### config.mk
export PLATFORM = asap7
export DESIGN_NAME = nonrestoring_divider
export DESIGN_NICKNAME = d
export VERILOG_FILES = /design/src/rtl/nonrestoring_divider.sv
export SDC_FILE = /design/constraint.sdc
export NUM_CORES = 1
export LEC_CHECK = 0
export BUFFER_PORTS_ARGS = -buffer_cell BUFx2_ASAP7_75t_R
export CAP_MARGIN = 15
export CORE_MARGIN = 1
export CORE_UTILIZATION = 57
export CORNER = TC
export CTS_BUF_LIST = BUFx8_ASAP7_75t_R
export CTS_CLUSTER_DIAMETER = 20
export DETAILED_ROUTE_END_ITERATION = 16
export GPL_TIMING_DRIVEN = 0
export PLACE_DENSITY = 0.89
export SLEW_MARGIN = 20
export SYNTH_ARGS = -nofsm -noshare
export SYNTH_HDL_FRONTEND = slang
export SYNTH_SLANG_ARGS = --single-unit
### constraint.sdc
# times in ps, capacitances in fF
create_clock -name clock -period 504 [get_ports clock]
set_clock_uncertainty 15 [all_clocks]
set_input_delay 50.4 -clock clock [delete_from_list [all_inputs] [get_ports clock]]
set_output_delay 50.4 -clock clock [all_outputs]
set_load 5 [all_outputs]
### src/rtl/nonrestoring_divider.sv
// rtl/nonrestoring_divider.sv - 32-bit signed non-restoring divider (remainder port via DIV_REMAINDER_OUT_EN)
module nonrestoring_divider (
  input  logic        clock,
  input  logic        reset,
  input  logic [31:0] A,
  input  logic [31:0] B,
  input  logic        start,
  output logic [31:0] result,
  output logic        ready,
  output logic        exception
`ifdef DIV_REMAINDER_OUT_EN
  ,
  output logic [31:0] remainder
`endif
);

  localparam logic [1:0] IDLE   = 2'd0;
  localparam logic [1:0] DIVIDE = 2'd1;
  localparam logic [1:0] FIX    = 2'd2;
  localparam logic [1:0] DONE   = 2'd3;

  logic [1:0]  state;
  logic [5:0]  count;
  logic [64:0] sr;
  logic [32:0] b_abs;
  logic        a_neg;
  logic        b_neg;
  logic        div0;

  logic [31:0] a_abs_in;
  logic [32:0] b_abs_in;
  logic [64:0] sr_shift;
  logic [32:0] rem_step;
  logic [64:0] sr_step;
  logic [31:0] quo_fix;
  logic [32:0] rem_fix;

  // Magnitudes are unsigned, so |0x80000000| stays 0x80000000 without overflow
  assign a_abs_in = A[31] ? -A : A;
  assign b_abs_in = {1'b0, (B[31] ? -B : B)};

  // One non-restoring step: shift, then add or subtract |B| on the old remainder sign
  assign sr_shift = {sr[63:0], 1'b0};
  assign rem_step = sr[64] ? (sr_shift[64:32] + b_abs) : (sr_shift[64:32] - b_abs);
  assign sr_step  = {rem_step, sr_shift[31:1], ~rem_step[32]};

  assign quo_fix = (a_neg ^ b_neg) ? -sr[31:0] : sr[31:0];

`ifdef DIV_REMAINDER_OUT_EN
  logic [32:0] rem_pos;
  assign rem_pos = sr[64] ? (sr[64:32] + b_abs) : sr[64:32];
  assign rem_fix = a_neg ? -rem_pos : rem_pos;
`else
  assign rem_fix = sr[64:32];
`endif

  // DONE publishes the finished word; ready is the registered pulse that follows it
  always_ff @(posedge clock or negedge reset) begin
    if (!reset) begin
      state     <= IDLE;
      count     <= 6'd0;
      sr        <= 65'd0;
      b_abs     <= 33'd0;
      a_neg     <= 1'b0;
      b_neg     <= 1'b0;
      div0      <= 1'b0;
      result    <= 32'd0;
      ready     <= 1'b0;
      exception <= 1'b0;
`ifdef DIV_REMAINDER_OUT_EN
      remainder <= 32'd0;
`endif
    end else begin
      ready <= 1'b0;
      if (start) begin
        // A start in any state begins a fresh operation and abandons the current one
        a_neg <= A[31];
        b_neg <= B[31];
        b_abs <= b_abs_in;
        count <= 6'd0;
        if (B == 32'd0) begin
          state <= DONE;
          div0  <= 1'b1;
`ifdef DIV_REMAINDER_OUT_EN
          sr    <= {A[31], A, 32'd0};
`else
          sr    <= 65'd0;
`endif
        end else begin
          state <= DIVIDE;
          div0  <= 1'b0;
          sr    <= {33'd0, a_abs_in};
        end
      end else begin
        case (state)
          DIVIDE: begin
            sr    <= sr_step;
            count <= count + 6'd1;
            if (count == 6'd31) begin
              state <= FIX;
            end
          end
          FIX: begin
            sr    <= {rem_fix, quo_fix};
            state <= DONE;
          end
          DONE: begin
            ready     <= 1'b1;
            result    <= sr[31:0];
            exception <= div0;
`ifdef DIV_REMAINDER_OUT_EN
            remainder <= sr[63:32];
`endif
            state     <= IDLE;
          end
          default: state <= IDLE;
        endcase
      end
    end
  end

endmodule

; Word level (Yosys, flattened, before mapping)
; Cells that the tools add are included.
[totals]
register_bits = 142
input_bits = 67
output_inout_bits = 34
wordCells = 49
[classes]
add_sub_neg = 6
eq_ne = 7
n_mux = 16
bitwise_logic = 3
n_reduce_logical = 6
[ops]
columns = op, n
row1 = $pmux W65 S2, 1
row2 = $mux W32, 4
row3 = $neg A32 Y32, 3
row4 = $mux W65, 1
row5 = $add A33 B32 Y33, 1
row6 = $mux W33, 1
row7 = $sub A33 B32 Y33, 1
row8 = $logic_not A32 Y1, 1
row9 = $mux W6, 2
row10 = $add A6 B1 Y6 const B, 1
row11 = $eq A6 B5 Y1 const B, 1
row12 = $mux W2, 3
row13 = $ne A3 B3 Y1 const B, 2
row14 = $reduce_and A2 Y1, 3
row15 = $eq A2 B2 Y1 const B, 2
row16 = $pmux W2 S2, 1
row17 = $mux W1, 3
row18 = $reduce_bool A3 Y1, 1
row19 = $eq A2 B1 Y1 const B, 1
row20 = $ne A2 B2 Y1 const B, 1
row21 = $not A1 Y1, 2
row22 = $reduce_bool A2 Y1, 1
row23 = $xor A1 B1 Y1, 1

; Logic depth before layout (Yosys ltp)
; Gate-level depths: netlist of the first run.
[depth]
depth_word = 5
ltp_mapped = 14
mapped_depth_nobuf = 11

; Least setup slack after synthesis of the first run
; OpenSTA, ideal clock, no wires.
[synth_timing]
path_kind = register -> register
from = register b_abs[1]
to = register sr[64]
setup_time_ps = 27.1
t_arrival_ps = 494.4
required_ps = 461.9
setup_slack_ps = -32.5
stages_incl_launch_ff = 14
path_buffers = 2
synth_period_minus_slack_ps = 536.5
cell_sequence = DFFASRHQNx1 -> BUFx2 -> AND4x1 -> BUFx2 -> AOI211x1 -> OR4x1 -> OR5x1 -> OR5x1 -> OR5x1 -> AO21x1 -> AND3x1 -> OA31x2 -> XNOR2x2 -> OAI22x1
[synth_between]
elab_chain_cells = 4
word_cells_on_any_way = 5
classes_between = 2 x add/sub / 3 x mux
[synth_lines]
columns = item, line
row1 = "start, declared", 25  ; logic [32:0] b_abs;
row2 = "start signal, assigned", 79  ; b_abs <= b_abs_in;
row3 = $sub A33 B32 Y33 / $add A33 B32 Y33 (equally long branches), 44  ; assign rem_step = sr[64] ? (sr_shift[64:32] + b_abs) : (sr_shift[64:32] - b_abs);
row4 = $mux W33 *, 44
row5 = $pmux W65 S2 *, 95  ; case (state)
row6 = $mux W65 *, 75  ; if (start) begin
row7 = "end signal, assigned", 92  ; sr <= {33'd0, a_abs_in};
row8 = "end signal, assigned", 97  ; sr <= sr_step;
row9 = "end signal, assigned", 104  ; sr <= {rem_fix, quo_fix};
row10 = "end, declared", 24  ; logic [64:0] sr;
; Every way passes the cells marked *; elsewhere a longest branch is shown, timed or not. The select of a mux whose other input is x is not followed.
; A chain may end at the register's enable or synchronous reset.

; Worst setup path after layout of the first run
[layout_timing]
from = register sr[64]
to = register sr[0]
[layout_between]
elab_chain_cells = 4
[layout_lines]
columns = item, line
row1 = $mux W33, 44
row2 = $not A1 Y1, 45  ; assign sr_step = {rem_step, sr_shift[31:1], ~rem_step[32]};
row3 = $pmux W65 S2, 95
row4 = $mux W65, 75
; No other way between the ends. The select of a mux whose other input is x is not followed.

==> metrics.md, run 1 <==
| Metric | Value |
|---|---|
| Status | finished with violations |
| Failing checks | negative setup slack |
| CTS clock-pin slew for the worst setup and hold paths | 20 ps |
| Compound-Gate Fraction of Synth Area | 0.258 |
| Hold Fails Final Rpt | 0 |
| Starting DRT DRC Count | 468 |
| Seq/Total Area, Yosys | 0.272 |
| Post-synth cell types | 38 |
| Mean Syn Cell Area | 0.127 sq um |
| Clk sinks | 142 |
| Ratio of cells with drive above 1 in the final layout | 0.424 |
| Crit. End Element | register |
| Simple-gate portion of the synthesized area | 0.272 |
| Crit Path Max Fanout | 10 |
| Clock buffer depth | 2 |
| IO Pins | 101 |
| Final Cell Area | 231 sq um |
| Gpl congestion | 0.623 |
| Fin cells | 2,036 |
| Most common cell after layout, fill and taps aside | BUFx2 |
| Hold path cells | 3 |
| Total Routing Usage GR | 0.143 |
| Number of vias per cell | 8.28 |
| Worst VDD drop | 2.93 mV |
| Nets@finish | 1,954 |
| R2R depth | 14 |
| Crit path max-delay cell type | DFFASRHQNx1 |
| Reg-to-reg startpoint | sr[64] |
| Reg2reg end | sr[0] |
| Max-cap violations | 0 |
| RSZ-0062 raised after global routing | yes |
| Final WS setup | -31.5 ps |
| Clk Latency, worst-skew pair | 68 ps |
| Global-route wire length before repair | 7.81 mm |
| Post-route ant nets | 0 |
| Fin crit share | 1.06 |
| CP peak stage delay | 69 ps |
| Antenna cells | 0 |
| Largest family of logic cells by synthesized area | simple AND/OR/NAND/NOR gates |
| CTS Buf Count | 17 |
| Via count | 16,863 |
| Commonest non-fill, non-tap cells in the layout | BUFx2 (186), OA21x2 (152), DFFASRHQNx1 (142), TIEHIx1 (142) |
| H-tree depth | 4 |
| Worst-Margin Slew | 91.5 ps |
| Number of global-route vias before repair | 15,048 |
| Fmax | 1870 MHz |
| YS warnings | 1 |
| Die area | 425 sq um |
| Crit start category | register |
| #FFs+latches synth | 142 |
| Mapped Cells | 1,556 |
| Port Buf Inserts | 100 |
| XOR/XNOR Fraction of Synth Area | 0.117 |
| Filler Cells Inserted | 1,579 |
| Post-DP HPWL | 3.81 mm |
| Pwr dens | 9470 mW/mm^2 |
| Largest net degree at the start of global routing | 55 |
| Core Box Area | 341 sq um |
| WP data required | 537 ps |
| Pleak | 174 nW |
| Area post-placement | 217 sq um |
| Die Wd | 20.6 um |
| # setup viols final | 18 |
| CP Class | reg -> reg |
| Worst hold path class | in -> reg |
| WL/cell | 2.56 um |
| Die Span Y | 20.6 um |
| Pre-CTS setup slack | -71.8 ps |
| Critical hold path startpoint | A[1] |
| GR Overflow Total | 0 |
| CTS tree | built |
| Crit path DAT | 569 ps |
| Core Util, Final | 0.677 |
| Root buf cell | BUFx8 |
| Starting Density | 0.579 |
| DR pass1 iterations | 4 |
| Slew Limit Fails | 0 |
| Row count | 68 |
| Area added between synthesis and finish | 16.9% |
| Adder-cell share of the synthesized area | 0.0106 |
| Reg area | 53.8 sq um |
| Slew Limit Headroom | 0.714 |
| Final min period | 536 ps |
| Crit-path cells | BUFx3 -> INVx2 -> BUFx3 -> BUFx2 -> OR3x1 -> NOR2x1 -> OR3x2 -> OR3x1 -> OR5x1 -> AO21x1 -> AND3x4 -> OA31x2 -> XNOR2x2 -> AO21x1 |
| FF-to-FF setup slack | -32 ps |
| Area occupied by multi-input gates | 132 sq um |
| DRC viols | 0 |
| Netlist Area Pre-Place | 198 sq um |
| Hold Path End | sr[1] |
| DRT Wirelength | 5.22 mm |
| Placed insts | 1,935 |
## cell usage after synthesis
cell type / count / area [sq um]
OA21x2: 152 / 15.5
DFFASRHQNx1: 142 / 53.8
NAND2x1: 130 / 11.4
INVx1: 128 / 5.60
BUFx2: 113 / 8.24
XNOR2x2: 106 / 17.0
AO21x1: 102 / 8.92
AND3x1: 78 / 6.82
OR3x1: 71 / 6.21
AND2x2: 67 / 5.86
AND4x1: 66 / 6.74
NOR2x1: 45 / 3.94
XOR2x2: 38 / 6.09
OR4x1: 35 / 3.57
OAI21x1: 33 / 3.85
AOI21x1: 32 / 3.73
OR2x2: 26 / 2.27
AO221x1: 25 / 3.65
OA211x2: 24 / 2.80
AND5x1: 21 / 2.45
OAI22x1: 17 / 2.48
MAJx2: 16 / 2.10
OR5x1: 16 / 1.87
AOI211x1: 11 / 1.92
NAND3x1: 11 / 1.76
AO31x2: 9 / 2.10
AO32x1: 9 / 1.05
AO211x2: 5 / 1.17
AOI22x1: 5 / 0.729
NOR3x1: 5 / 0.802
AOI221x1: 4 / 0.816
OA31x2: 4 / 0.875
OA222x2: 3 / 0.525
AO22x1: 2 / 0.262
OA22x2: 2 / 0.292
OA221x2: 1 / 0.233
OA33x2: 1 / 0.146
TIEHIx1: 1 / 0.0437
## metrics by stage
step | hold WS [ps] | total power (W) | TNS, ps
final | 3.65 | 0.00219 | -257
after global routing | 1.69 | 0.00224 | -389
after CTS | 0.370 | 0.00211 | -181
after detailed placement | 47.0 | 0.00177 | -2544
after global placement | 45.7 | 0.00175 | -2441
after floorplan | 14.2 | 0.00160 | -1.33
## state kept, by name (all words and copies together) (netlist names)
signal     cells
b_neg          1
div0           1
result        32
state          2
exception      1
sr            65
count          6
b_abs         32
ready          1
a_neg          1
## cell type report
| cell class | count | share of cell area |
|---|---|---|
| Buffer | 113 | 0.0412 |
| Clock buffer | 17 | 0.0129 |
| Clock inverter | 15 | 0.00953 |
| Inverter | 128 | 0.0243 |
| Multi-Input combinational cell | 1172 | 0.572 |
| Sequential cell | 142 | 0.233 |
| Tap cell | 136 | 0.0172 |
| Tie cell | 142 | 0.0269 |
| Timing Repair Buffer | 171 | 0.0626 |
## critical path: cells and delay by family (launching register included)
kind / cells / cell delay, ps
DFF: 1 / 69
buffers and inverters: 4 / 111
and+or+nand+nor: 6 / 202
AOI/OAI and AO/OA: 3 / 74
xor gates and xnor gates: 1 / 36
## how the worst max path moves through the flow
stage	depth (start not counted)	startpoint	slack [ps]	endpoint
3_5_place_dp	13	sr[64]	-72	sr[59]
6_report	14	sr[64]	-32	sr[0]
4_1_cts	13	b_abs[0]	-28	sr[0]
5_1_grt	14	b_abs[1]	-38	sr[0]
2_1_floorplan	11	A[1]	-1	sr[31]
3_3_place_gp	13	sr[64]	-72	sr[59]
## power by group
group	internal, W	switching [W]	leakage [nW]
clock	0.000133	0.000159	6.03
combinational	0.000715	0.000703	143
sequential	0.000397	0.0000798	24.9
## cell families (layout without fill, tap and decap cells)
family | after synthesis | in the layout
simple gates | 571 | 571
compound gates | 441 | 441
buf+inv | 241 | 444
xor+xnor | 144 | 144
flops | 142 | 142
fa+ha+maj | 16 | 16
other cells | 1 | 142
## layer usage
layer / wire, um / global-route usage / up-vias
M7: 0 / 0 / -
M6: 0 / 0 / 2
M5: 207 / 0.0428 / 2
M4: 843 / 0.0448 / 170
M3: 2650 / 0.297 / 1636
M2: 1520 / 0.311 / 8992
M1: - / - / 6061
## what timing repair did
| action | in CTS | in global routing |
|---|---|---|
| endpoints found under the hold margin | 41 | 0 |
| endpoints found under the setup margin | 24 | 26 |
| pin swaps | 21 | 43 |
| resized for setup | 48 | 23 |
| hold buffers | 4 | 0 |
| setup buffers | 34 | 30 |
| gates cloned | 1 | 1 |
Power figures use the tool's default switching activity.
==> run 2: changes to the inputs <==
--- a/config.mk
+++ b/config.mk
@@ -15,6 +15,7 @@
 export DETAILED_ROUTE_END_ITERATION = 16
 export GPL_TIMING_DRIVEN = 0
 export PLACE_DENSITY = 0.89
+export SKIP_CTS_REPAIR_TIMING = 1
 export SLEW_MARGIN = 20
 export SYNTH_ARGS = -nofsm -noshare
 export SYNTH_HDL_FRONTEND = slang
==> metrics.md, run 2 (synthesis results as in run 1) <==
| Metric | Value |
|---|---|
| Status | finished with violations |
| Failing checks | negative setup slack |
| Pre-CTS setup slack | -71.8 ps |
| M3 GRT Util | 0.290 |
| Worst VDD drop | 3.07 mV |
| Largest net degree at the start of global routing | 55 |
| Fin crit share | 1.08 |
| Core Box Area | 341 sq um |
| Number of global-route vias before repair | 14,748 |
| # setup viols final | 18 |
| Ratio of cells with drive above 1 in the final layout | 0.424 |
| Crit path DAT | 580 ps |
| RSZ-0062 raised after global routing | yes |
| Starting Density | 0.579 |
| Starting DRT DRC Count | 424 |
| Antenna cells | 0 |
| Clock buffer depth | 2 |
| Clk sinks | 142 |
| Commonest non-fill, non-tap cells in the layout | BUFx2 (184), OA21x2 (152), DFFASRHQNx1 (142), TIEHIx1 (142), NAND2x1 (127) |
| Final WS setup | -42.7 ps |
| CP peak stage delay | 61 ps |
| Gpl congestion | 0.623 |
| Crit path max-delay cell type | OR5x1 |
| Via count | 17,110 |
| Nets@finish | 1,958 |
| M4 Usage GRT | 0.0433 |
| GR peak layer | M2 |
| Crit-path cells | BUFx6f -> AND3x4 -> BUFx4f -> AOI211x1 -> OR4x1 -> OR5x1 -> OR5x1 -> OR5x1 -> AO21x1 -> AND3x2 -> OA31x2 -> XNOR2x2 -> AO21x1 |
| Clk Latency, worst-skew pair | 69 ps |
| GR Overflow Total | 0 |
| Port Buf Inserts | 100 |
| Hold Fails Final Rpt | 0 |
| H-tree depth | 4 |
| TNS Setup | -268 ps |
| Post-route ant nets | 0 |
| IO Pins | 101 |
| Number of vias per cell | 8.39 |
| Crit. End Element | register |
| Row count | 68 |
| Largest regs | sr: 65 flops, b_abs: 32 flops, result: 32 flops |
| CTS clock-pin slew for the worst setup and hold paths | 20 ps |
| Worst-Margin Slew | 116 ps |
| Pwr dens | 9370 mW/mm^2 |
| Die Span Y | 20.6 um |
| Total Routing Usage GR | 0.139 |
| DRT Wirelength | 5.25 mm |
| Post-DP HPWL | 3.81 mm |
| Final min period | 547 ps |
| DR pass1 iterations | 6 |
| CP Class | reg -> reg |
| Fmax | 1830 MHz |
| Crit Path Max Fanout | 10 |
| Largest reg by FF count | sr |
| Most common cell after layout, fill and taps aside | BUFx2 |
| Worst hold path class | in -> reg |
| Crit start category | register |
| Die Wd | 20.6 um |
| Slew Limit Headroom | 0.637 |
| Max-cap violations | 0 |
| Global-route wire length before repair | 7.64 mm |
| CTS Buf Count | 17 |
| Area added between synthesis and finish | 17.2% |
| Max FFs per register | 65 |
| Most used cell, CP | OR5x1 |
| Pleak | 176 nW |
| M2 Track Usage GR | 0.307 |
| WL/cell | 2.57 um |
| Root buf cell | BUFx8 |
| Die area | 425 sq um |
| Slew Limit Fails | 0 |
| DRC viols | 0 |
| CTS tree | built |
| WP data required | 538 ps |
run 2: worst paths after layout:
path	endpoint	depth (start not counted)	from	slack, ps
max in group asynchronous	b_abs[15]	4	reset	375
min reg2reg	div0	1	div0	47
min in group asynchronous	result[16]	3	reset	10
min	b_abs[31]	3	B[29]	3
max reg2reg	sr[0]	13	b_abs[7]	-43
max	sr[0]	13	b_abs[7]	-43
run 2: final cells by class:
class / instances / area (sq um)
buffer: 112 / 9.54
clock buffer: 17 / 2.97
clock inverter: 15 / 2.20
fill: 1555 / 109
inverter: 128 / 5.64
multi-input combinational: 1172 / 132
sequential: 142 / 53.8
tap: 136 / 3.97
tie: 142 / 6.21
timing repair buffer: 176 / 15.0
run 2: stage by stage:
stage               hold WS [ps]  utilization  power, W  cells  instance area (sq um)
global placement            45.7        0.633   0.00175   1933                    216
detailed placement          47.0        0.636   0.00177   1935                    217
CTS                        -27.3        0.651   0.00206   1967                    222
global route                1.76        0.679   0.00223   2040                    232
floorplan                   14.2            -   0.00160   1697                    205
finish                      3.43        0.679   0.00217   2040                    232
run 2: layer usage:
layer,share of wire,up-vias,wire (um)
M1,-,6068,-
M3,0.51,1728,2670
M7,0.00019,-,1
M2,0.29,9117,1500
M5,0.038,7,198
M4,0.17,188,873
M6,0.0013,2,7
run 2: power by group:
| part | total [W] | internal, W | leakage, nW | switching, W |
|---|---|---|---|---|
| Sequential | 0.000479 | 0.000397 | 24.9 | 0.0000819 |
| Clock | 0.000291 | 0.000133 | 6.03 | 0.000158 |
| Combinational | 0.00140 | 0.000702 | 145 | 0.000699 |
run 2: critical path, delay by kind of cell, from the launching register on:
| kind | cells | cell delay (ps) |
|---|---|---|
| compound gates | 4 | 95 |
| xor+xnor | 1 | 36 |
| simple gates | 6 | 264 |
| buf+inv | 2 | 52 |
| flops | 1 | 60 |
==> run 3: changes to the inputs <==
--- a/config.mk
+++ b/config.mk
@@ -12,8 +12,8 @@
 export CORNER = TC
 export CTS_BUF_LIST = BUFx8_ASAP7_75t_R
 export CTS_CLUSTER_DIAMETER = 20
+export CTS_CLUSTER_SIZE = 24
 export DETAILED_ROUTE_END_ITERATION = 16
-export GPL_TIMING_DRIVEN = 0
 export PLACE_DENSITY = 0.89
 export SKIP_CTS_REPAIR_TIMING = 1
 export SLEW_MARGIN = 20
==> metrics.md, run 3 (synthesis results as in run 1) <==
| Metric | Value |
|---|---|
| Status | finished with violations |
| Failing checks | negative hold slack, negative setup slack |
| IO Pins | 101 |
| TNS Setup | -137 ps |
| CP Class | reg -> reg |
| Fmax | 1920 MHz |
| Via count | 16,717 |
| Worst-Margin Slew | 260 ps |
| Switching share of total power | 0.421 |
| CTS clock-pin slew for the worst setup and hold paths | 20 ps |
| Largest reg by FF count | sr |
| Switching pwr | 0.000935 W |
| Flop pwr share | 0.224 |
| Area post-placement | 223 sq um |
| Clock buffer depth | 2 |
| WL/cell | 2.35 um |
| Final Cell Area | 233 sq um |
| H-tree depth | 4 |
| Final WS setup | -16.1 ps |
| Top Family by Delay on Critical Path | simple AND/OR/NAND/NOR gates |
| Root buf cell | BUFx8 |
| DR pass1 iterations | 4 |
| Hold slack | -11.1 ps |
| Clk sinks | 142 |
| Fin cells | 2,054 |
| Port Buf Inserts | 100 |
| Crit path DAT | 554 ps |
| Total Routing Usage GR | 0.131 |
| Pint | 0.00129 W |
| Logic pwr share | 0.644 |
| Core Box Area | 341 sq um |
| Global-route wire length before repair | 7.34 mm |
| Ratio of cells with drive above 1 in the final layout | 0.423 |
| Crit Path Max Fanout | 7 |
| DRT Wirelength | 4.83 mm |
| Core Util, Final | 0.683 |
| Number of global-route vias before repair | 15,236 |
| Number of vias per cell | 8.14 |
| Crit-path cells | BUFx6f -> AND3x4 -> AND4x2 -> BUFx3 -> OA211x2 -> OR4x1 -> OR5x1 -> OR5x1 -> AO21x1 -> AND3x2 -> OA31x2 -> XNOR2x2 -> AO21x1 |
| # setup viols final | 17 |
| Crit start category | register |
| Die Span Y | 20.6 um |
| RSZ-0062 raised after global routing | yes |
| Crit path max-delay cell type | DFFASRHQNx1 |
| CTS Buf Count | 17 |
| Final min period | 520 ps |
| Die Wd | 20.6 um |
| Post-route ant nets | 0 |
| Die area | 425 sq um |
| Post-DP HPWL | 3.51 mm |
| Starting Density | 0.579 |
| Worst VDD drop | 3.46 mV |
| Clock share of power | 0.131 |
| Starting DRT DRC Count | 480 |
| WP data required | 538 ps |
| Hold Fails Final Rpt | 23 |
| Nets@finish | 1,972 |
| Pleak | 179 nW |
| Fin crit share | 1.03 |
| Largest regs | sr: 65 flops, b_abs: 32 flops, result: 32 flops |
| CP peak stage delay | 70 ps |
| Placed insts | 1,995 |
| Gpl congestion | 0.613 |
| Clk Latency, worst-skew pair | 71 ps |
| Row count | 68 |
| Crit. End Element | register |
| Antenna cells | 0 |
| Most common cell after layout, fill and taps aside | BUFx3 |
| Commonest non-fill, non-tap cells in the layout | BUFx3 (176), OA21x2 (152), DFFASRHQNx1 (142), TIEHIx1 (142), NAND2x1 (129) |
| GR Overflow Total | 0 |
| Max-cap violations | 0 |
| Worst hold path class | in -> async |
| CTS tree | built |
| Area added between synthesis and finish | 17.8% |
| Tot Pwr | 0.00222 W |
| Largest net degree at the start of global routing | 84 |
| Crit path buffers/inverters | 2 |
| Slew Limit Headroom | 0.187 |
| Max FFs per register | 65 |
| DRC viols | 0 |
| Pwr dens | 9540 mW/mm^2 |
| Slew Limit Fails | 0 |
run 3: cell type report:
type                    count  area (sq um)
inverters                 128          5.63
clock inverters            15          2.43
well taps                 136          3.97
repair buffers            301          26.3
flip-flops and latches    142          53.8
clock buffers              17          2.97
tie cells                 142          6.21
fillers                  1506           108
multi-input cells        1173           131
run 3: routing by layer:
metal  wire length (um)  global-route usage
M7                    3            0.000922
M6                    0                   0
M5                  144              0.0339
M4                  642              0.0320
M3                 2580               0.288
M2                 1460               0.279
run 3: stage by stage:
step                      hold slack (ps)  setup WS (ps)
after global routing                0.445          -22.6
final                               -11.1          -16.1
after global placement               46.5          -27.8
after CTS                           0.223          -29.6
after detailed placement             46.3          -33.4
after floorplan                      14.2          -1.33
run 3: path summary, 6_finish.rpt:
path | from | endpoint | slack (ps) | depth (start not counted)
max in group asynchronous | reset | sr[49] | 338 | 2
min in group clock | B[8] | b_abs[8] | 2 | 4
min | reset | result[7] | -11 | 1
max reg2reg | b_abs[4] | sr[0] | -16 | 13
min reg2reg | div0 | div0 | 47 | 1
max | b_abs[4] | sr[0] | -16 | 13
run 3: power groups by stage:
stage	logic (W)	registers (W)	clock network, W
floorplan	0.00113	0.000468	0
global placement	0.00136	0.000499	0
detailed placement	0.00138	0.000501	0
CTS	0.00139	0.000495	0.000290
global route	0.00148	0.000503	0.000301
finish	0.00143	0.000499	0.000292
